This design was run with a modified .lib file in place of the original IHP SG13G2 PDK's. Gate delays, capacitances and power were changed (see the excerpt below), so these are not the results of the original IHP SG13G2. The PDK's .lef, .gds and wire RC files are unchanged.

`src/rtl/pokey_serin_rx_if.sv`:
```
// Host-side bus of the POKEY serial-input receiver: SERIN data, IRQ request and error flags.
interface pokey_serin_rx_if #(
  parameter int unsigned DATA_BITS = 8
);
  logic                 irq_ack;
  logic                 err_clr;
  logic [DATA_BITS-1:0] serin;
  logic                 rx_done;
  logic                 rx_full;
  logic                 frame_err;
  logic                 overrun_err;
  logic                 busy;
  logic                 timer_restart;

  // Host / CPU side: acknowledges and clears, observes data and status.
  modport master (
    output irq_ack, err_clr,
    input  serin, rx_done, rx_full, frame_err, overrun_err, busy, timer_restart
  );

  // Receiver side.
  modport slave (
    input  irq_ack, err_clr,
    output serin, rx_done, rx_full, frame_err, overrun_err, busy, timer_restart
  );
endinterface

```
`src/rtl/pokey_serin_rx.sv`:
```
// POKEY serial-input receiver: deserialises start/8 data/stop frames from SID using
// half-bit ticks from the channel 3/4 timer, and reports SERIN, ready and error status.
module pokey_serin_rx #(
  parameter int unsigned DATA_BITS   = 8,
  parameter int unsigned SYNC_STAGES = 2
) (
  input  logic              clk,
  input  logic              rst_n,
  input  logic              enp,
  input  logic              bit_tick,
  input  logic              sid,
  pokey_serin_rx_if.slave   host
);

  localparam int unsigned CNT_W = $clog2(DATA_BITS + 1);
  localparam logic [CNT_W-1:0] LAST_BIT = CNT_W'(DATA_BITS - 1);

  typedef enum logic [1:0] {
    S_IDLE  = 2'd0,
    S_START = 2'd1,
    S_DATA  = 2'd2,
    S_STOP  = 2'd3
  } state_e;

  state_e                 state_q, state_d;
  logic [SYNC_STAGES-1:0] sync_q;
  logic                   sid_prev_q;
  logic                   phase_q, phase_d;
  logic [CNT_W-1:0]       bitcnt_q, bitcnt_d;
  logic [DATA_BITS-1:0]   shreg_q, shreg_d;
  logic [DATA_BITS-1:0]   serin_q, serin_d;
  logic                   rx_done_q, rx_done_d;
  logic                   rx_full_q, rx_full_d;
  logic                   frame_err_q, frame_err_d;
  logic                   overrun_q, overrun_d;
  logic                   busy_q, busy_d;
  logic                   restart_q, restart_d;

  logic sid_s;
  logic tk;
  logic fall;
  logic stop_smp;

  assign sid_s    = sync_q[SYNC_STAGES-1];
  assign tk       = enp & bit_tick;
  assign fall     = sid_prev_q & ~sid_s;
  assign stop_smp = (state_q == S_STOP) & tk & phase_q;

  // SID synchroniser and edge-detect history, idle-high out of reset.
  always_ff @(posedge clk or negedge rst_n) begin
    if (!rst_n) begin
      sync_q     <= '1;
      sid_prev_q <= 1'b1;
    end else if (enp) begin
      sync_q     <= {sync_q[SYNC_STAGES-2:0], sid};
      sid_prev_q <= sid_s;
    end
  end

  // FSM state register.
  always_ff @(posedge clk or negedge rst_n) begin
    if (!rst_n) begin
      state_q <= S_IDLE;
    end else if (enp) begin
      state_q <= state_d;
    end
  end

  // FSM next-state logic; only a true falling edge starts a frame, so a held-low break is ignored.
  always_comb begin
    state_d = state_q;
    case (state_q)
      S_IDLE:  if (fall) state_d = S_START;
      S_START: if (tk) state_d = sid_s ? S_IDLE : S_DATA;
      S_DATA:  if (tk && phase_q && (bitcnt_q == LAST_BIT)) state_d = S_STOP;
      S_STOP:  if (tk && phase_q) state_d = S_IDLE;
      default: state_d = S_IDLE;
    endcase
  end

  // FSM output / datapath next values; status flags give set priority over clears.
  always_comb begin
    phase_d   = phase_q;
    bitcnt_d  = bitcnt_q;
    shreg_d   = shreg_q;
    serin_d   = serin_q;
    rx_done_d = 1'b0;
    restart_d = 1'b0;
    case (state_q)
      S_IDLE: begin
        if (fall) begin
          restart_d = 1'b1;
          phase_d   = 1'b0;
          bitcnt_d  = '0;
        end
      end
      S_START: begin
        if (tk && !sid_s) phase_d = 1'b0;
      end
      S_DATA: begin
        if (tk) begin
          phase_d = ~phase_q;
          if (phase_q) begin
            shreg_d  = {sid_s, shreg_q[DATA_BITS-1:1]};
            bitcnt_d = bitcnt_q + CNT_W'(1);
          end
        end
      end
      S_STOP: begin
        if (tk) begin
          phase_d = ~phase_q;
          if (phase_q) begin
            serin_d   = shreg_q;
            rx_done_d = 1'b1;
          end
        end
      end
      default: ;
    endcase
    rx_full_d   = stop_smp | (rx_full_q & ~host.irq_ack);
    frame_err_d = (stop_smp & ~sid_s) | (frame_err_q & ~host.err_clr);
    overrun_d   = (stop_smp & rx_full_q & ~host.irq_ack) | (overrun_q & ~host.err_clr);
    busy_d      = (state_d != S_IDLE);
  end

  // Datapath and registered outputs, advanced only on enp cycles.
  always_ff @(posedge clk or negedge rst_n) begin
    if (!rst_n) begin
      phase_q     <= 1'b0;
      bitcnt_q    <= '0;
      shreg_q     <= '0;
      serin_q     <= '0;
      rx_done_q   <= 1'b0;
      rx_full_q   <= 1'b0;
      frame_err_q <= 1'b0;
      overrun_q   <= 1'b0;
      busy_q      <= 1'b0;
      restart_q   <= 1'b0;
    end else if (enp) begin
      phase_q     <= phase_d;
      bitcnt_q    <= bitcnt_d;
      shreg_q     <= shreg_d;
      serin_q     <= serin_d;
      rx_done_q   <= rx_done_d;
      rx_full_q   <= rx_full_d;
      frame_err_q <= frame_err_d;
      overrun_q   <= overrun_d;
      busy_q      <= busy_d;
      restart_q   <= restart_d;
    end
  end

  assign host.serin         = serin_q;
  assign host.rx_done       = rx_done_q;
  assign host.rx_full       = rx_full_q;
  assign host.frame_err     = frame_err_q;
  assign host.overrun_err   = overrun_q;
  assign host.busy          = busy_q;
  assign host.timer_restart = restart_q;

endmodule

```
`src/flat_wrapper.sv`:
```
// flat-port wrapper written by rule: the top's interface ports become plain ports
module pokey_serin_rx_flat 
#(
  parameter int unsigned DATA_BITS   = 8,
  parameter int unsigned SYNC_STAGES = 2
)
  (clk, rst_n, enp, bit_tick, sid, host_irq_ack, host_err_clr, host_serin, host_rx_done, host_rx_full, host_frame_err, host_overrun_err, host_busy, host_timer_restart);
  pokey_serin_rx_if #(.DATA_BITS(DATA_BITS)) host_i ();
  input  logic clk;
  input  logic rst_n;
  input  logic enp;
  input  logic bit_tick;
  input  logic sid;
  input wire logic [$bits(host_i.irq_ack)-1:0] host_irq_ack;
  input wire logic [$bits(host_i.err_clr)-1:0] host_err_clr;
  output wire logic [$bits(host_i.serin)-1:0] host_serin;
  output wire logic [$bits(host_i.rx_done)-1:0] host_rx_done;
  output wire logic [$bits(host_i.rx_full)-1:0] host_rx_full;
  output wire logic [$bits(host_i.frame_err)-1:0] host_frame_err;
  output wire logic [$bits(host_i.overrun_err)-1:0] host_overrun_err;
  output wire logic [$bits(host_i.busy)-1:0] host_busy;
  output wire logic [$bits(host_i.timer_restart)-1:0] host_timer_restart;
  assign host_i.irq_ack = host_irq_ack;
  assign host_i.err_clr = host_err_clr;
  assign host_serin = host_i.serin;
  assign host_rx_done = host_i.rx_done;
  assign host_rx_full = host_i.rx_full;
  assign host_frame_err = host_i.frame_err;
  assign host_overrun_err = host_i.overrun_err;
  assign host_busy = host_i.busy;
  assign host_timer_restart = host_i.timer_restart;
  pokey_serin_rx #(.DATA_BITS(DATA_BITS), .SYNC_STAGES(SYNC_STAGES)) u_core (.clk(clk), .rst_n(rst_n), .enp(enp), .bit_tick(bit_tick), .sid(sid), .host(host_i));
endmodule
```
`config.mk`:
```
export PLATFORM = ihp-sg13g2
export DESIGN_NAME = pokey_serin_rx_flat
export DESIGN_NICKNAME = d
export VERILOG_FILES = /design/src/rtl/pokey_serin_rx_if.sv /design/src/rtl/pokey_serin_rx.sv /design/src/flat_wrapper.sv
export SDC_FILE = /design/constraint.sdc
export NUM_CORES = 1
export LEC_CHECK = 0
export ABC_AREA = 1
export BUFFER_PORTS_ARGS = -buffer_cell sg13g2_buf_2
export CAP_MARGIN = 20
export CORE_MARGIN = 20
export CORE_UTILIZATION = 43
export CTS_CLUSTER_SIZE = 7
export DETAILED_ROUTE_END_ITERATION = 16
export LIB_FILES = /design/modified/sg13g2_stdcell_typ_1p20V_25C.lib
export PLACE_DENSITY = 0.65
export SLEW_MARGIN = 10
export SYNTH_ARGS = -nofsm -noshare
export SYNTH_HDL_FRONTEND = slang
export SYNTH_SLANG_ARGS = --single-unit
```
`constraint.sdc`:
```
create_clock -name clk -period 1.3 [get_ports clk]
set_clock_uncertainty 0.05 [all_clocks]
set_input_delay 0.26 -clock clk [delete_from_list [all_inputs] [get_ports clk]]
set_output_delay 0.26 -clock clk [all_outputs]
set_load 0.05 [all_outputs]
```
`ihp-sg13g2_excerpts/config.mk`:
```
# From ihp-sg13g2/config.mk (excerpt)
# The design's config.mk overrides what is set with ?=.
export DONT_USE_CELLS += \
sg13g2_lgcp_1 \
sg13g2_sighold \
sg13g2_slgcp_1 \
sg13g2_dfrbp_2
export MIN_ROUTING_LAYER    ?= Metal2
export MAX_ROUTING_LAYER    ?= Metal5
```
`ihp-sg13g2_excerpts/tech.lef`:
```
# From ihp-sg13g2/lef/sg13g2_tech.lef (excerpt)
LAYER Metal2
  TYPE ROUTING ;
  DIRECTION VERTICAL ;
  PITCH 0.48 ;
  WIDTH 0.20 ;
END Metal2
LAYER Metal3
  TYPE ROUTING ;
  DIRECTION HORIZONTAL ;
  PITCH 0.42 ;
  WIDTH 0.20 ;
END Metal3
LAYER Metal4
  TYPE ROUTING ;
  DIRECTION VERTICAL ;
  PITCH 0.48 ;
  WIDTH 0.20 ;
END Metal4
LAYER Metal5
  TYPE ROUTING ;
  DIRECTION HORIZONTAL ;
  PITCH 0.42 ;
  WIDTH 0.20 ;
END Metal5
# From ihp-sg13g2/lef/sg13g2_stdcell.lef (excerpt)
SITE CoreSite
  CLASS CORE ;
  SIZE 0.48 BY 3.78 ;
END CoreSite
```
`ihp-sg13g2_excerpts/setRC.tcl`:
```
# From ihp-sg13g2/setRC.tcl (excerpt)
# kohm/um and pF/um, for estimates until the routed wires are extracted.
set_layer_rc -layer Metal2 -resistance 2.53519E-03 -capacitance 1.69121E-04
set_layer_rc -layer Metal3 -resistance 1.54329E-03 -capacitance 1.82832E-04
set_layer_rc -layer Metal4 -resistance 6.31424E-04 -capacitance 1.66454E-04
set_layer_rc -layer Metal5 -resistance 6.84051E-04 -capacitance 8.57431E-05
set_wire_rc -signal -resistance 2.07259E-03 -capacitance 1.73072E-04
set_wire_rc -clock -resistance 2.48603E-03 -capacitance 1.44812E-04
```
`ihp-sg13g2_excerpts/modified/cells.lib`:
```
/* Modified .lib (not the original IHP SG13G2 values) */
/* An excerpt, not the whole library; the values are the modified ones that the flow read. It holds,
   for a selection of cell families, the type with the most total area after synthesis (run 1). It
   also covers part of the worst setup path after synthesis (run 1). Some of that path's arcs have
   their delay table, with only the index points near the path's slews and loads. Where several
   tables fit an arc's edges, the slowest sets its delay; tables that set no delay on this path are
   left out. The other tables are samples, cut to their first index points. Other cells, attributes
   and tables are omitted. */
/* /design/modified/sg13g2_stdcell_typ_1p20V_25C.lib (modified) */
library (sg13g2_stdcell_typ_1p20V_25C) {
  delay_model : table_lookup;
  capacitive_load_unit (1,pf);
  leakage_power_unit : "1pW";
  time_unit : "1ns";
  voltage_unit : "1V";
  nom_voltage : 1.2;
  power_lut_template (POWER_7x7ds1) {
    variable_1 : input_transition_time;
    variable_2 : total_output_net_capacitance;
  }
  lu_table_template (TIMING_DELAY_7x7ds1) {
    variable_1 : input_net_transition;
    variable_2 : total_output_net_capacitance;
  }
  power_lut_template (passive_POWER_7x1ds1) {
    variable_1 : input_transition_time;
  }
  cell (sg13g2_a21oi_1) {
    area : 9.072;
    cell_leakage_power : 74.41;
    pin (Y) {
      direction : "output";
      function : "!((A1*A2)+B1)";
      timing () {
        related_pin : "A1";
        timing_sense : negative_unate;
        timing_type : combinational;
        cell_rise (TIMING_DELAY_7x7ds1) {
          index_1 ("0.0186, 0.0966");
          index_2 ("0.001, 0.0234");
          values ( \
            "0.0248624, 0.0947126", \
            "0.0385033, 0.111916" \
          );
        }
      }
    }
    pin (A1) {
      direction : "input";
      capacitance : 0.00277281;
      rise_capacitance : 0.00274705;
      fall_capacitance : 0.00279857;
    }
    pin (A2) {
      direction : "input";
      capacitance : 0.00280553;
      rise_capacitance : 0.00284815;
      fall_capacitance : 0.00276291;
    }
    pin (B1) {
      direction : "input";
      capacitance : 0.00264803;
      rise_capacitance : 0.0027129;
      fall_capacitance : 0.00258317;
    }
  }
  cell (sg13g2_and2_1) {
    area : 9.072;
    cell_leakage_power : 143.114;
    pin (X) {
      direction : "output";
      function : "(A*B)";
      timing () {
        related_pin : "A";
        timing_sense : positive_unate;
        timing_type : combinational;
        cell_rise (TIMING_DELAY_7x7ds1) {
          index_1 ("0.0186, 0.0966");
          index_2 ("0.001, 0.0234, 0.039");
          values ( \
            "0.0371266, 0.0756459, 0.10012", \
            "0.0551528, 0.0942172, 0.118648" \
          );
        }
      }
    }
    pin (A) {
      direction : "input";
      capacitance : 0.0021866;
      rise_capacitance : 0.00218816;
      fall_capacitance : 0.00218504;
    }
    pin (B) {
      direction : "input";
      capacitance : 0.00218106;
      rise_capacitance : 0.00222697;
      fall_capacitance : 0.00213516;
    }
  }
  cell (sg13g2_buf_4) {
    area : 14.5152;
    pin (X) {
      direction : "output";
      function : "A";
      timing () {
        related_pin : "A";
        timing_sense : positive_unate;
        timing_type : combinational;
        cell_rise (TIMING_DELAY_7x7ds1) {
          index_1 ("0.0186, 0.0966, 0.174");
          index_2 ("0.001, 0.0936, 0.156");
          values ( \
            "0.0439349, 0.0908126, 0.118106", \
            "0.0697884, 0.117399, 0.144551", \
            "0.0880828, 0.137227, 0.164274" \
          );
        }
      }
    }
    pin (A) {
      direction : "input";
      capacitance : 0.00385024;
      rise_capacitance : 0.00401357;
      fall_capacitance : 0.00368691;
    }
  }
  cell (sg13g2_buf_8) {
    area : 23.5872;
    cell_leakage_power : 450.249;
    pin (X) {
      direction : "output";
      function : "A";
      timing () {
        related_pin : "A";
        timing_sense : positive_unate;
        timing_type : combinational;
        cell_rise (TIMING_DELAY_7x7ds1) {
          index_1 ("0.0186, 0.0966, 0.174");
          index_2 ("0.001, 0.1872");
          values ( \
            "0.0346396, 0.0798008", \
            "0.0580807, 0.103971", \
            "0.0733311, 0.120439" \
          );
        }
      }
    }
    pin (A) {
      direction : "input";
      capacitance : 0.00890841;
      rise_capacitance : 0.0090572;
      fall_capacitance : 0.00875963;
    }
  }
  cell (sg13g2_dfrbpq_1) {
    area : 48.9888;
    cell_leakage_power : 602.409;
    pin (Q) {
      direction : "output";
      function : "IQ";
      timing () {
        related_pin : "CLK";
        timing_sense : non_unate;
        timing_type : rising_edge;
        cell_rise (TIMING_DELAY_7x7ds1) {
          index_1 ("0.0186, 0.0966");
          index_2 ("0.001, 0.0234, 0.039");
          values ( \
            "0.146933, 0.208263, 0.24898", \
            "0.18225, 0.24412, 0.284946" \
          );
        }
      }
    }
    pin (CLK) {
      direction : "input";
      capacitance : 0.00218805;
      rise_capacitance : 0.00234579;
      fall_capacitance : 0.00200402;
      internal_power () {
        rise_power (passive_POWER_7x1ds1) {
          index_1 ("0.0186, 0.0966");
          values ( \
            "0.00916884, 0.00884821" \
          );
        }
      }
    }
    pin (D) {
      direction : "input";
      capacitance : 0.0011215;
      rise_capacitance : 0.00111353;
      fall_capacitance : 0.00112948;
    }
    pin (RESET_B) {
      direction : "input";
      capacitance : 0.00401846;
      rise_capacitance : 0.00402631;
      fall_capacitance : 0.00401192;
    }
    ff (IQ,IQN) {
      clear : "RESET_B'";
      clocked_on : "CLK";
      next_state : "D";
    }
  }
  cell (sg13g2_inv_1) {
    area : 5.4432;
    cell_leakage_power : 36.5419;
    pin (Y) {
      direction : "output";
      function : "!(A)";
      timing () {
        related_pin : "A";
        timing_sense : negative_unate;
        timing_type : combinational;
        cell_rise (TIMING_DELAY_7x7ds1) {
          index_1 ("0.0186, 0.0966");
          index_2 ("0.001, 0.0234");
          values ( \
            "0.0160405, 0.0662196", \
            "0.0310701, 0.0993556" \
          );
        }
      }
    }
    pin (A) {
      direction : "input";
      capacitance : 0.00249468;
      rise_capacitance : 0.0025397;
      fall_capacitance : 0.00244967;
    }
  }
  cell (sg13g2_nand2_1) {
    area : 7.2576;
    cell_leakage_power : 50.3723;
    pin (Y) {
      direction : "output";
      function : "!(A*B)";
      timing () {
        related_pin : "A";
        timing_sense : negative_unate;
        timing_type : combinational;
        cell_fall (TIMING_DELAY_7x7ds1) {
          index_1 ("0.0186, 0.0966");
          index_2 ("0.001, 0.0234");
          values ( \
            "0.0289433, 0.119176", \
            "0.050814, 0.158975" \
          );
        }
      }
      internal_power () {
        related_pin : "B";
        rise_power (POWER_7x7ds1) {
          index_1 ("0.0186, 0.0966");
          index_2 ("0.001, 0.0234");
          values ( \
            "0.00117007, 0.00125857", \
            "0.00107857, 0.00117692" \
          );
        }
      }
    }
    pin (A) {
      direction : "input";
      capacitance : 0.00207787;
      rise_capacitance : 0.0021079;
      fall_capacitance : 0.00204784;
    }
    pin (B) {
      direction : "input";
      capacitance : 0.00214425;
      rise_capacitance : 0.00222914;
      fall_capacitance : 0.00205934;
    }
  }
  cell (sg13g2_nor2_1) {
    area : 7.2576;
    cell_leakage_power : 85.4112;
    pin (Y) {
      direction : "output";
      function : "!(A+B)";
      timing () {
        related_pin : "A";
        timing_sense : negative_unate;
        timing_type : combinational;
        cell_rise (TIMING_DELAY_7x7ds1) {
          index_1 ("0.0186, 0.0966, 0.174");
          index_2 ("0.001, 0.0234, 0.039");
          values ( \
            "0.0411089, 0.169459, 0.257442", \
            "0.0642984, 0.199959, 0.288239", \
            "0.0768986, 0.226572, 0.315977" \
          );
        }
      }
    }
    pin (A) {
      direction : "input";
      capacitance : 0.00218929;
      rise_capacitance : 0.00216877;
      fall_capacitance : 0.00220981;
    }
    pin (B) {
      direction : "input";
      capacitance : 0.00210172;
      rise_capacitance : 0.00215479;
      fall_capacitance : 0.00204864;
    }
  }
  cell (sg13g2_o21ai_1) {
    area : 9.072;
    cell_leakage_power : 124.107;
    pin (Y) {
      direction : "output";
      function : "!((A1+A2)*B1)";
      timing () {
        related_pin : "B1";
        timing_sense : negative_unate;
        timing_type : combinational;
        when : "(!A1 * A2)";
        cell_rise (TIMING_DELAY_7x7ds1) {
          index_1 ("0.0186, 0.0966, 0.174");
          index_2 ("0.001, 0.0234, 0.039");
          values ( \
            "0.0141541, 0.056086, 0.0843215", \
            "0.0269957, 0.0795182, 0.108368", \
            "0.0337566, 0.099063, 0.130276" \
          );
        }
      }
      internal_power () {
        related_pin : "B1";
        rise_power (POWER_7x7ds1) {
          index_1 ("0.0186, 0.0966");
          index_2 ("0.001, 0.0234, 0.039");
          values ( \
            "0.0017434, 0.00227209, 0.00226424", \
            "0.00158552, 0.00202911, 0.00206923" \
          );
        }
      }
    }
    pin (A1) {
      direction : "input";
      capacitance : 0.00229265;
      rise_capacitance : 0.00235564;
      fall_capacitance : 0.00222967;
    }
    pin (A2) {
      direction : "input";
      capacitance : 0.00227161;
      rise_capacitance : 0.00239873;
      fall_capacitance : 0.00214449;
    }
    pin (B1) {
      direction : "input";
      capacitance : 0.00218255;
      rise_capacitance : 0.00224374;
      fall_capacitance : 0.00212136;
    }
  }
}
```
The following results are with the modified .lib, not the original.
After elaboration in Yosys (flattened, before gate mapping). Index checks and enable logic that the tools add are counted. Widths: inputs -> output; s select.

Add/sub/neg operators: 1. Equality and inequality tests: 9. Mux-type cells: 19. Bitwise operators: 17. Reductions and logical operators: 12.

Operators with widths (number): $mux 4 (3); $reduce_and 4->1 (3); $and 1x1->1 (10); $mux 2 (5); $ne 2x1->1 const B (5); $mux 1 (8); $pmux 2 s4 (1); $pmux 4 s2 (1); $reduce_and 5->1 (1); $add 4x1->4 const B (1); $eq 2x2->1 const B (2); $eq 4x3->1 const B (1); $not 1->1 (4); $reduce_bool 2->1 (2); $logic_and 1x1->1 (3); $or 1x1->1 (3); $pmux 1 s3 (1); $eq 2x1->1 const B (1); $logic_not 2->1 (1); $reduce_or 2->1 (1); $logic_not 1->1 (1).

Bits in registers: 32. Input port bits: 7. Output and inout port bits: 14.

Depth between registers and ports, before layout. Gate-level depths: netlist (run 1).

Depth after elaboration: 6. Gate-level depth with buffers: 7. Gate-level depth less buffers: 6.

Least setup slack after synthesis (run 1). OpenSTA, ideal clock, no wires.

Kind: input to register. Start point: input enp. End point: register u_core.shreg_q[5]. Setup time: 0.111 ns. Data arrival time: 0.559 ns. Data required time: 1.139 ns. Setup slack: 0.581 ns. Cell stages on the path: 7. Buffers on the path: 3. Cells stage by stage: buf_4 > and3_1 > and2_1 > buf_8 > buf_8 > nand2_1 > o21ai_1.

Cells in the longest elaborated chain, start to end: 2.

RTL lines: from (decl) (line flat_wrapper.sv:11) `input logic enp;`; $and 1x1->1 (line pokey_serin_rx.sv:45) `assign tk = enp & bit_tick;`; $reduce_and 4->1 (no line) (*); to (signal assigned) (line pokey_serin_rx.sv:142) `shreg_q <= shreg_d;`; to (decl) (line pokey_serin_rx.sv:30) `logic [DATA_BITS-1:0] shreg_q, shreg_d;`.

Mark *: on every way between the ends. The rest lies on a longest branch, timed or not. A chain may end at the register's enable or synchronous reset.

Worst setup path in the final report (run 1).
Start point: register u_core.state_q[1]. End point: register u_core.shreg_q[1].

Cells in the longest elaborated chain, start to end: 2.

RTL lines: from (decl) (line pokey_serin_rx.sv:25) `state_e state_q, state_d;`; from (signal assigned) (line pokey_serin_rx.sv:65) `state_q <= state_d;`; $eq 2x2->1 (line pokey_serin_rx.sv:89) `case (state_q)`; $reduce_and 4->1 (no line).

Every way passes these cells.

Cells and area after synthesis (run 1), for the excerpt's cell types.
Instances and area: dfrbpq_1 (number 32, area of all instances 1567.6 µm²); o21ai_1 (number 40, area of all instances 362.9 µm²); nand2_1 (number 23, area of all instances 166.9 µm²); inv_1 (number 22, area of all instances 119.8 µm²); a21oi_1 (number 11, area of all instances 99.8 µm²); buf_8 (number 2, area of all instances 47.2 µm²); nor2_1 (number 5, area of all instances 36.3 µm²); buf_4 (number 2, area of all instances 29.0 µm²); and2_1 (number 3, area of all instances 27.2 µm²); types not in the excerpt (10) (number 16, area of all instances 174.1 µm²); all cells (number 156, area of all instances 2630.8 µm²).

Worst setup path after synthesis (run 1), arc by arc. OpenSTA, ideal clock, no wires.

Kind: input to register. Input arrival: 0.2600 ns.

Arcs: buf_4 (timing arc A->X, edges rise->rise, slew at the input 0.0000 ns, load capacitance 0.0260 pF, cell delay 0.0504 ns); and3_1 (timing arc A->X, edges rise->rise, slew at the input 0.0262 ns, load capacitance 0.0070 pF, cell delay 0.0634 ns); and2_1 (timing arc A->X, edges rise->rise, slew at the input 0.0265 ns, load capacitance 0.0091 pF, cell delay 0.0528 ns); buf_8 (timing arc A->X, edges rise->rise, slew at the input 0.0285 ns, load capacitance 0.0292 pF, cell delay 0.0444 ns); buf_8 (timing arc A->X, edges rise->rise, slew at the input 0.0176 ns, load capacitance 0.0234 pF, cell delay 0.0398 ns); nand2_1 (timing arc A->Y, edges rise->fall, slew at the input 0.0156 ns, load capacitance 0.0021 pF, cell delay 0.0326 ns); o21ai_1 (timing arc B1->Y, edges fall->rise, slew at the input 0.0247 ns, load capacitance 0.0011 pF, cell delay 0.0154 ns).

Data arrival time: 0.5588 ns. Data required time: 1.1394 ns. Setup slack: 0.5806 ns.

The following results are with the modified .lib, not the original.
==> out/results.md, run 1 <==
Setup path
- 1.26 ns — critical path data required time
- 8 — CP Max Fanout
- 0.84 ns — worst endpoint data arrival time
- flip-flop to flip-flop — category of the critical setup timing path
- 0.22 ns — crit-path max cell delay
- sg13g2_dfrbpq_1 — cell with the largest stage delay on the worst path
- sg13g2_buf_1 — crit-path most repeated cell
- inv_4 -> nor2_1 -> and2_1 -> buf_1 -> buf_1 -> nand2_1 -> o21ai_1 — cell breakdown of the critical path
- flip-flop — CP Capture Type
- flip-flop — critical path launch point type
- 3 — worst path bufs/invs
- simple AND/OR/NAND/NOR gates — Top Family by Delay on Critical Path

GRT
- 9 — pin count of the biggest net entering global routing
- 0 — antenna violations before repair
- 1176 — vias in the first global route
- 7040 um — wire length of the first global-routing pass
- 0 — grt total ovfl
- 4.68% — GRT Total Usage

Placed design
- 0.406 ns — pre-CTS setup slack
- 0.507 — RD Place Congestion
- 3380 um — half-perimeter wire length of the detailed placement result
- 20 — number of I/O port buffers

Power and ir drop
- 3.68 mV — highest ir drop seen on vdd
- 16.4% — share of power burned in the clock network
- 23.4% — power share of the combinational group
- 60.2% — sequential group share of total power
- 1.87 mW — Internal Dissipation
- 883 mW/mm2 — ratio of total power to cell area
- 0.732 mW — switching power total
- 28.2% — Switching Share
- 187 nW — leakage power of the design

STA
- 1140 MHz — maximum clock frequency
- 95.0% — worst max-slew margin expressed relative to the limit
- 0.880 ns — crit path time final
- 0 ns — final-layout setup total negative slack
- 0 — Final Max Slew Viols
- false — RSZ-0062 raised after global routing
- 0 — pins over their fanout limit
- 0.420 ns — minimum setup slack in the final design
- 0 — endpoints failing setup
- 0.126 ns — transition time of the tightest slew-check pin
- 0.176 ns — tightest hold margin
- 0 — final hold violations
- 67.7% — final critical-path share of the clock period

Clock tree
- 3 — H-tree level count
- 0.02 ns — clock-pin transition on the worst setup and hold timing paths
- 0.12 ns — clock latency reported for the late side of the worst-skew pair
- 32 — # clock sinks
- built — clock tree from TritonCTS
- 0 — number of resized instances in the post-cts repair step
- 0 — number of setup buffers added after CTS
- 2 — CTS max path bufs
- 9 — number of buffers created by CTS
- 0 — CTS Hold Bufs
- sg13g2_buf_4 — cell at the root of the clock tree

Logic synthesis
- 0% — xor and xnor fraction of the mapped netlist area
- 156 — gate count after technology mapping
- 16.9 um2 — Syn Area/Cell
- 19 — Cell variety after synth
- 13.3% — simple-gate portion of the synthesized area
- 0% — fraction of synthesized area in multiplexers
- 1 — number of warning messages in the yosys log
- 32 — #FFs+latches synth
- 0.00263 mm2 — Netlist Area Pre-Place
- 19.0% — complex-gate fraction of the synthesized area
- compound AO/OA/AOI/OAI gates — main combinational cell family by area after synthesis
- 59.6% — sequential element share of the synthesized area
- 163 — post-synthesis net count

Cells and area
- 18.8% — fraction of final layout cells with drive strength greater than 1
- 329 — fillcell total
- 0.00157 mm2 — area of all sequential standard cells
- 201 — final net count
- 12.0% — layout overhead on the synthesized area
- 849 um2 — area of combinational cells with multiple inputs
- 0 — Antenna diodes

Routing
- 60 — number of design-rule violations left by the first detailed-router iteration
- 0 — Routed Antenna Nets
- 0 — number of remaining DRC errors
- 22.7 um — Routed WL per cell
- 5.96 — via-per-instance ratio
- 4360 um — drt total wl
- 4 — first-pass detailed-route iteration total
- 1144 — count of vias placed by the detailed router

Floorplanning
- 118 um — horizontal die dimension
- 0.00558 mm2 — placeable core region
- 118 um — die extent in y
- 19 — Rows
- 47.1% — starting utilization of the core area
- 0 — tap cells
- 0.0140 mm2 — full die area
- 21 — IO Count

Hold path
- input port to flip-flop — Hold Crit Class

Flow run
- 0 — number of maximum-capacitance violations

Status
- complete, no violations — run status

-- cell type report --
class / count / share of cell area (%)
clock buffer: 9 / 4.43
inverter: 23 / 4.43
multi-input combinational: 96 / 28.8
sequential: 32 / 53.2
timing repair buffer: 32 / 9.11
-- per-stage QoR --
step | total power, mW | cell area, um2 | util (%) | cells
global placement | 2.17 | 2820 | 50.4 | 183
CTS | 2.63 | 2950 | 52.8 | 192
detailed placement | 2.19 | 2820 | 50.4 | 183
global route | 2.75 | 2950 | 52.8 | 192
finish | 2.60 | 2950 | 52.8 | 192
floorplan | 1.97 | 2630 | - | 156
-- synthesized netlist by cell type (all sizes together) --
master | number | area (um2)
inv | 23 | 131
a21o | 2 | 25.4
dfrbpq | 32 | 1570
a21oi | 11 | 99.8
nor2 | 7 | 58.1
and3 | 1 | 12.7
buf | 5 | 83.5
nor2b | 1 | 9.07
nand2b | 2 | 18.1
and2 | 3 | 27.2
and4 | 1 | 14.5
a22oi | 1 | 10.8
nand2 | 27 | 210
o21ai | 40 | 363
-- path summary, 6_finish.rpt --
check | cells after the start | start | slack [ns] | endpoint
max in group asynchronous | 3 | rst_n | 0.70 | u_core.state_q[0]$_DFFE_PN0P_
worst min-delay path | 2 | sid | 0.18 | u_core.sync_q[0]$_DFFE_PN1P_
worst max-delay path | 7 | u_core.state_q[1]$_DFFE_PN0P_ | 0.42 | u_core.shreg_q[1]$_DFFE_PN0P_
min in group asynchronous | 1 | rst_n | 0.23 | u_core.host.serin[5]$_DFFE_PN0P_
worst min register to register | 2 | u_core.shreg_q[4]$_DFFE_PN0P_ | 0.19 | u_core.shreg_q[3]$_DFFE_PN0P_
worst max register to register | 7 | u_core.state_q[1]$_DFFE_PN0P_ | 0.42 | u_core.shreg_q[1]$_DFFE_PN0P_
-- power by group through the flow --
stage	Clock (mW)	Combinational, mW	Sequential [mW]
global placement	0	0.603	1.57
finish	0.426	0.609	1.57
floorplan	0	0.215	1.76
CTS	0.437	0.620	1.57
detailed placement	0	0.614	1.58
global route	0.474	0.685	1.59
-- worst reg2reg max path, delay by kind of cell (launching register included) --
kind / cells / stage delay (ns)
AOI/OAI and AO/OA: 1 / 0.02
buffers and inverters: 3 / 0.21
DFF: 1 / 0.22
and+or+nand+nor: 3 / 0.26
-- flip-flops by register name (all words and copies together), names as in the netlist, 2 cells and up --
signal and cells:
u_core.host.serin 8, u_core.sync_q 2, u_core.bitcnt_q 4, u_core.shreg_q 8, u_core.state_q 2
-- kinds of logic after synthesis --
group           Yosys count
buf+inv                  28
flops                    32
simple gates             42
compound gates           54
-- metal layers --
metal / GRT usage (%) / vias to the layer above / wire (um)
Metal1: - / 608 / -
Metal2: 11.1 / 515 / 2220
Metal3: 8.01 / 21 / 2080
Metal4: 0 / 0 / 59
Metal5: 0 / - / 0
-- cell usage in the layout, fill, tap and decap left out, types with 3 or more instances in the layout --
master / instances
sg13g2_a21oi_1: 11
sg13g2_and2_1: 3
sg13g2_buf_1: 12
sg13g2_buf_2: 20
sg13g2_buf_4: 9
sg13g2_dfrbpq_1: 32
sg13g2_inv_1: 22
sg13g2_nand2_1: 23
sg13g2_nand2_2: 4
sg13g2_nor2_1: 5
sg13g2_o21ai_1: 40
(Power assumes the default switching activity.)
==> inputs of run 2 (changes only) <==
PLACE_DENSITY = 0.68   (was 0.65)
clock period = 0.8 ns   (was 1.3 ns; I/O delays follow)
The following results are with the modified .lib, not the original.
==> run 2 against run 1 <==
Die area unchanged. Via count shrank 0.17%. Fmax increased by 19%. Count of clock-buffer cells in the layout is the same. Register-to-register slack got worse by 0.36 ns. Final area increased by 0.31%. Critical endpoint is now u_core.shreg_q[2]$_DFFE_PN0P_. Final cell count grew 0.52%.
==> out/results.md, run 2 (same netlist as run 1, synthesis figures left out) <==
Status
- complete, no violations — run status, unchanged

Placed design
- 0.00282 mm2 — placed cell area, about the same
- 3180 um — half-perimeter wire length of the detailed placement result, was 3380 um
- 20 — number of I/O port buffers, unchanged
- 0.500 — RD Place Congestion, was 0.507

Routing
- 4 — first-pass detailed-route iteration total, unchanged
- 1142 — count of vias placed by the detailed router, was 1144
- 4130 um — drt total wl, was 4360 um
- 5.92 — via-per-instance ratio, was 5.96
- 21.4 um — Routed WL per cell, was 22.7 um
- 54 — number of design-rule violations left by the first detailed-router iteration, was 60
- 0 — Routed Antenna Nets, unchanged
- 0 — number of remaining DRC errors, unchanged

Floorplanning
- 118 um — die extent in y, unchanged
- 0.0140 mm2 — full die area, unchanged
- 21 — IO Count, unchanged
- 19 — Rows, unchanged
- 0.00558 mm2 — placeable core region, unchanged
- 0 — tap cells, unchanged
- 118 um — horizontal die dimension, unchanged
- 47.1% — starting utilization of the core area, unchanged

Cells and area
- 12.3% — layout overhead on the synthesized area, was 12.0%
- 0.00157 mm2 — area of all sequential standard cells, about the same
- sg13g2_o21ai_1 — commonest non-fill, non-tap cell in the layout, unchanged
- 19.2% — fraction of final layout cells with drive strength greater than 1, was 18.8%
- sg13g2_o21ai_1, sg13g2_dfrbpq_1, sg13g2_nand2_1 — leading cell types in the layout, fill and taps excluded, unchanged
- 202 — final net count, was 201
- 0 — Antenna diodes, unchanged
- 0.00296 mm2 — design area, was 0.00295 mm2
- 849 um2 — area of combinational cells with multiple inputs, unchanged
- 312 — fillcell total, was 329

STA
- 0 — final hold violations, unchanged
- 0.118 ns — transition time of the tightest slew-check pin, was 0.126 ns
- 0.738 ns — crit path time final, was 0.880 ns
- 0 ns — final-layout setup total negative slack, unchanged
- 1350 MHz — maximum clock frequency, was 1140 MHz
- 0 — Final Max Slew Viols, unchanged
- 0 — pins over their fanout limit, unchanged
- 92.3% — final critical-path share of the clock period, was 67.7%
- 0 — endpoints failing setup, unchanged
- false — RSZ-0062 raised after global routing, unchanged
- 95.3% — worst max-slew margin expressed relative to the limit, was 95.0%

GRT
- 1196 — vias in the first global route, was 1176
- 6820 um — wire length of the first global-routing pass, was 7040 um
- 4.48% — GRT Total Usage, was 4.68%
- 9 — pin count of the biggest net entering global routing, unchanged
- 0 — grt total ovfl, unchanged
- 0 — antenna violations before repair, unchanged

Clock tree
- 0.12 ns — clock latency reported for the late side of the worst-skew pair, about the same
- 0.02 ns — clock-pin transition on the worst setup and hold timing paths, about the same
- 2 — CTS max path bufs, unchanged
- 9 — number of buffers created by CTS, unchanged
- sg13g2_buf_4 — cell at the root of the clock tree, unchanged
- built — clock tree from TritonCTS, unchanged
- 3 — H-tree level count, unchanged
- 32 — # clock sinks, unchanged
- 0 — number of setup buffers added after CTS, unchanged

Power and ir drop
- 190 nW — leakage power of the design, was 187 nW
- 17.7 mV — highest ir drop seen on vdd, was 3.68 mV
- 4.22 mW — post-layout total power, was 2.60 mW
- 1430 mW/mm2 — ratio of total power to cell area, was 883 mW/mm2

Hold path
- input port to flip-flop — Hold Crit Class, unchanged

Setup path
- 0.76 ns — critical path data required time, was 1.26 ns
- 8 — CP Max Fanout, unchanged
- flip-flop — critical path launch point type, unchanged
- 0.70 ns — worst endpoint data arrival time, was 0.84 ns
- flip-flop to flip-flop — category of the critical setup timing path, unchanged
- flip-flop — CP Capture Type, unchanged

Flow run
- 0 — number of maximum-capacitance violations, unchanged

-- run 2: final timing paths --
path                                                start                                end  slack [ns]  cells after the start
max                         u_core.state_q[1]$_DFFE_PN0P_      u_core.shreg_q[2]$_DFFE_PN0P_        0.06                      6
max reg2reg                 u_core.state_q[1]$_DFFE_PN0P_      u_core.shreg_q[2]$_DFFE_PN0P_        0.06                      6
min                                                   sid       u_core.sync_q[0]$_DFFE_PN1P_        0.08                      2
min reg2reg                u_core.bitcnt_q[3]$_DFFE_PN0P_     u_core.bitcnt_q[3]$_DFFE_PN0P_        0.18                      2
max in group asynchronous                           rst_n  u_core.host.frame_err$_DFFE_PN0P_        0.34                      3
min in group asynchronous                           rst_n   u_core.host.serin[4]$_DFFE_PN0P_        0.15                      1
-- run 2: cell type report --
cell class / instances / share of cell area, %
Sequential cell: 32 / 53.1
Multi-Input combinational cell: 96 / 28.7
Timing Repair Buffer: 33 / 9.33
Clock buffer: 9 / 4.42
Inverter: 23 / 4.42
-- run 2: report_power, final --
part | switching [mW] | internal, mW
clock network | 0.316 | 0.374
logic | 0.694 | 0.288
registers | 0.171 | 2.38
-- run 2: routing by layer --
metal / GRT usage [%] / wire length (um) / vias up
Metal1: - / - / 612
Metal2: 10.8 / 2240 / 513
Metal3: 7.52 / 1860 / 15
Metal4: 0.0340 / 27 / 2
Metal5: 0 / 7 / -
-- run 2: critical path: stages (launching register included) --
cell,delay [ns]
sg13g2_dfrbpq_2,0.20
sg13g2_inv_4,0.03
sg13g2_nor2_1,0.08
sg13g2_and2_1,0.09
sg13g2_buf_1,0.09
sg13g2_nand2_1,0.06
sg13g2_o21ai_1,0.02
-- run 2: metrics by stage --
| stage | utilization [%] | setup WS [ns] | hold slack [ns] | instances |
|---|---|---|---|---|
| after detailed placement | 50.6 | 0.0435 | 0.180 | 184 |
| after global placement | 50.6 | 0.0471 | 0.178 | 184 |
| after global routing | 52.9 | 0.0112 | 0.0728 | 193 |
| final | 52.9 | 0.0618 | 0.0754 | 193 |
| after CTS | 52.9 | 0.0327 | 0.0728 | 193 |
| after floorplan | - | 0.144 | 0.166 | 156 |
-- run 2: what timing repair did --
item | 4_1_cts | 5_1_grt
hold buffers | 0 | 0
endpoints found under the setup margin | 0 | 7
resized for setup | 0 | 1
==> inputs of run 3 (changes only) <==
GPL_TIMING_DRIVEN = 0   (was not set)
The following results are with the modified .lib, not the original.
==> run 3 against run 2 <==
Power grew 1.5%. Routed wire length grew 14%. Core utilization is 2.7 points higher. Sequential share of layout area is 2.5 points lower. Register-to-register slack about the same. First-iteration DRC count increased by 22%. Final area is 5.2% higher. Combinational power grew 7%.
==> out/results.md, run 3 (same netlist as run 1, synthesis figures left out) <==
Routing
- 23.2 um — Routed WL per cell, was 21.4 um
- 0 — Routed Antenna Nets, unchanged
- 5.96 — via-per-instance ratio, was 5.92
- 1204 — count of vias placed by the detailed router, was 1142
- 2050 um — wire length on Metal3, was 1860 um
- 4 — first-pass detailed-route iteration total, unchanged
- 66 — number of design-rule violations left by the first detailed-router iteration, was 54
- 0 — number of remaining DRC errors, unchanged
- 74 um — total Metal4 wirelength after detailed routing, was 27 um
- 4690 um — drt total wl, was 4130 um
- 2560 um — Metal2 Routed Length, was 2240 um

Setup path
- 8 — CP Max Fanout, unchanged
- enp — worst setup path startpoint, was u_core.state_q[1]$_DFFE_PN0P_
- u_core.shreg_q[5]$_DFFE_PN0P_ — worst reg2reg endpoint, was u_core.shreg_q[2]$_DFFE_PN0P_
- 0.76 ns — critical path data required time, about the same
- 9 — path depth of the worst reg2reg path, was 6
- input port to flip-flop — category of the critical setup timing path, was flip-flop to flip-flop
- flip-flop — CP Capture Type, unchanged
- u_core.shreg_q[5]$_DFFE_PN0P_ — endpoint of the most critical setup path, was u_core.shreg_q[2]$_DFFE_PN0P_
- 0.05 ns — FF-to-FF setup slack, was 0.06 ns
- 0.71 ns — worst endpoint data arrival time, was 0.70 ns
- u_core.state_q[1]$_DFFE_PN0P_ — reg-to-reg startpoint, unchanged
- input port — critical path launch point type, was flip-flop

Floorplanning
- 118 um — horizontal die dimension, unchanged
- 0.00558 mm2 — placeable core region, unchanged
- 19 — Rows, unchanged
- 47.1% — starting utilization of the core area, unchanged
- 0 — tap cells, unchanged
- 118 um — die extent in y, unchanged
- 21 — IO Count, unchanged
- 0.0140 mm2 — full die area, unchanged

Cells and area
- 317 — fillcell total, was 312
- 211 — final net count, was 202
- 0 — Antenna diodes, unchanged
- sg13g2_o21ai_1 — commonest non-fill, non-tap cell in the layout, unchanged
- sg13g2_o21ai_1, sg13g2_dfrbpq_1, sg13g2_inv_1, sg13g2_nand2_1, sg13g2_buf_2 — leading cell types in the layout, fill and taps excluded, was sg13g2_o21ai_1, sg13g2_dfrbpq_1, sg13g2_nand2_1
- 18.1% — layout overhead on the synthesized area, was 12.3%
- 24.3% — fraction of final layout cells with drive strength greater than 1, was 19.2%
- 202 — Final Non-Filler Cells, was 193

Clock tree
- 3 — H-tree level count, unchanged
- 0.02 ns — clock-pin transition on the worst setup and hold timing paths, about the same
- 0.12 ns — clock latency reported for the late side of the worst-skew pair, about the same
- sg13g2_buf_4 — cell at the root of the clock tree, unchanged
- 9 — number of buffers created by CTS, unchanged
- 2 — CTS max path bufs, unchanged
- 32 — # clock sinks, unchanged
- 0 — CTS Hold Bufs, unchanged
- built — clock tree from TritonCTS, unchanged

STA
- 93.9% — final critical-path share of the clock period, was 92.3%
- 0 — endpoints failing setup, unchanged
- 0.128 ns — transition time of the tightest slew-check pin, was 0.118 ns
- 0 — final hold violations, unchanged
- 0.0777 ns — tightest hold margin, was 0.0754 ns
- 1330 MHz — maximum clock frequency, was 1350 MHz
- 94.9% — worst max-slew margin expressed relative to the limit, was 95.3%
- 0.751 ns — crit path time final, was 0.738 ns
- 0 — pins over their fanout limit, unchanged
- 0 — Final Max Slew Viols, unchanged

Power and ir drop
- 4.28 mW — post-layout total power, was 4.22 mW
- 179 nW — leakage power of the design, was 190 nW
- 12.0 mV — highest ir drop seen on vdd, was 17.7 mV
- 1380 mW/mm2 — ratio of total power to cell area, was 1430 mW/mm2

GRT
- 1300 — vias in the first global route, was 1196
- 7620 um — wire length of the first global-routing pass, was 6820 um
- 4.83% — GRT Total Usage, was 4.48%
- 0 — grt total ovfl, unchanged
- 9 — pin count of the biggest net entering global routing, unchanged
- 0 — antenna violations before repair, unchanged

Placed design
- 20 — number of I/O port buffers, unchanged
- 0.501 — RD Place Congestion, was 0.500
- 3580 um — half-perimeter wire length of the detailed placement result, was 3180 um
- 188 — placed cell count, was 184

Hold path
- input port to flip-flop — Hold Crit Class, unchanged

Status
- complete, no violations — run status, unchanged

Flow run
- 0 — number of maximum-capacitance violations, unchanged

==> run 3: cell types whose count changed in the layout (fill, tap and decap cells not counted), sizes merged <==
| cell | change |
|---|---|
| buf | +9 |
==> run 3: worst min-delay path by stage <==
stage	from	endpoint	slack (ns)	depth (start not counted)
floorplan	sid	u_core.sync_q[0]$_DFFE_PN1P_	0.17	1
global placement	u_core.bitcnt_q[2]$_DFFE_PN0P_	u_core.bitcnt_q[2]$_DFFE_PN0P_	0.18	2
detailed placement	u_core.shreg_q[0]$_DFFE_PN0P_	u_core.host.serin[0]$_DFFE_PN0P_	0.18	2
CTS	sid	u_core.sync_q[0]$_DFFE_PN1P_	0.07	2
global route	sid	u_core.sync_q[0]$_DFFE_PN1P_	0.08	2
finish	sid	u_core.sync_q[0]$_DFFE_PN1P_	0.08	2
==> run 3: stage by stage <==
step	TNS (ns)	util (%)	setup WS (ns)	cell area, um2
2_1_floorplan	0	-	0.144	2630
3_3_place_gp	0	50.4	0.0115	2810
3_5_place_dp	-2.09	51.9	-0.209	2900
4_1_cts	0	54.9	0.00346	3070
5_1_grt	-0.00484	55.7	-0.00315	3110
6_report	0	55.7	0.0492	3110
==> run 3: what timing repair did <==
| item | 4_1_cts | 5_1_grt |
|---|---|---|
| pin swaps | 0 | 4 |
| setup buffers | 2 | 4 |
| gates resized for setup | 9 | 5 |
| setup endpoints to repair | 16 | 13 |
==> run 3: critical path: stages <==
cell	delay [ns]
sg13g2_buf_2	0.04
sg13g2_buf_4	0.05
sg13g2_buf_2	0.07
sg13g2_and3_1	0.07
sg13g2_and2_1	0.06
sg13g2_buf_8	0.04
sg13g2_buf_4	0.06
sg13g2_buf_8	0.04
sg13g2_buf_4	0.06
sg13g2_nand2_1	0.04
sg13g2_o21ai_1	0.02
==> run 3: final cells by class <==
cell class                      instances  area [um2]  share of cell area (%)
Clock buffer                            9         131                    4.20
Sequential cell                        32        1570                    50.6
Buffer                                  5        83.5                    2.69
Inverter                               23         131                    4.20
Multi-Input combinational cell         96         856                    27.6
Timing Repair Buffer                   37         336                    10.8
==> run 3: report_power, final <==
part,switching (mW),internal [mW]
sequential,0.166,2.38
clock,0.312,0.374
combinational,0.733,0.318
==> run 3: routing by layer <==
metal   vias up  track usage, %  share of wire [%]
Metal2      558            12.2                 55
Metal5        -               0                  0
Metal3       20            7.62                 44
Metal4        0          0.0679                1.6
Metal1      626               -                  -
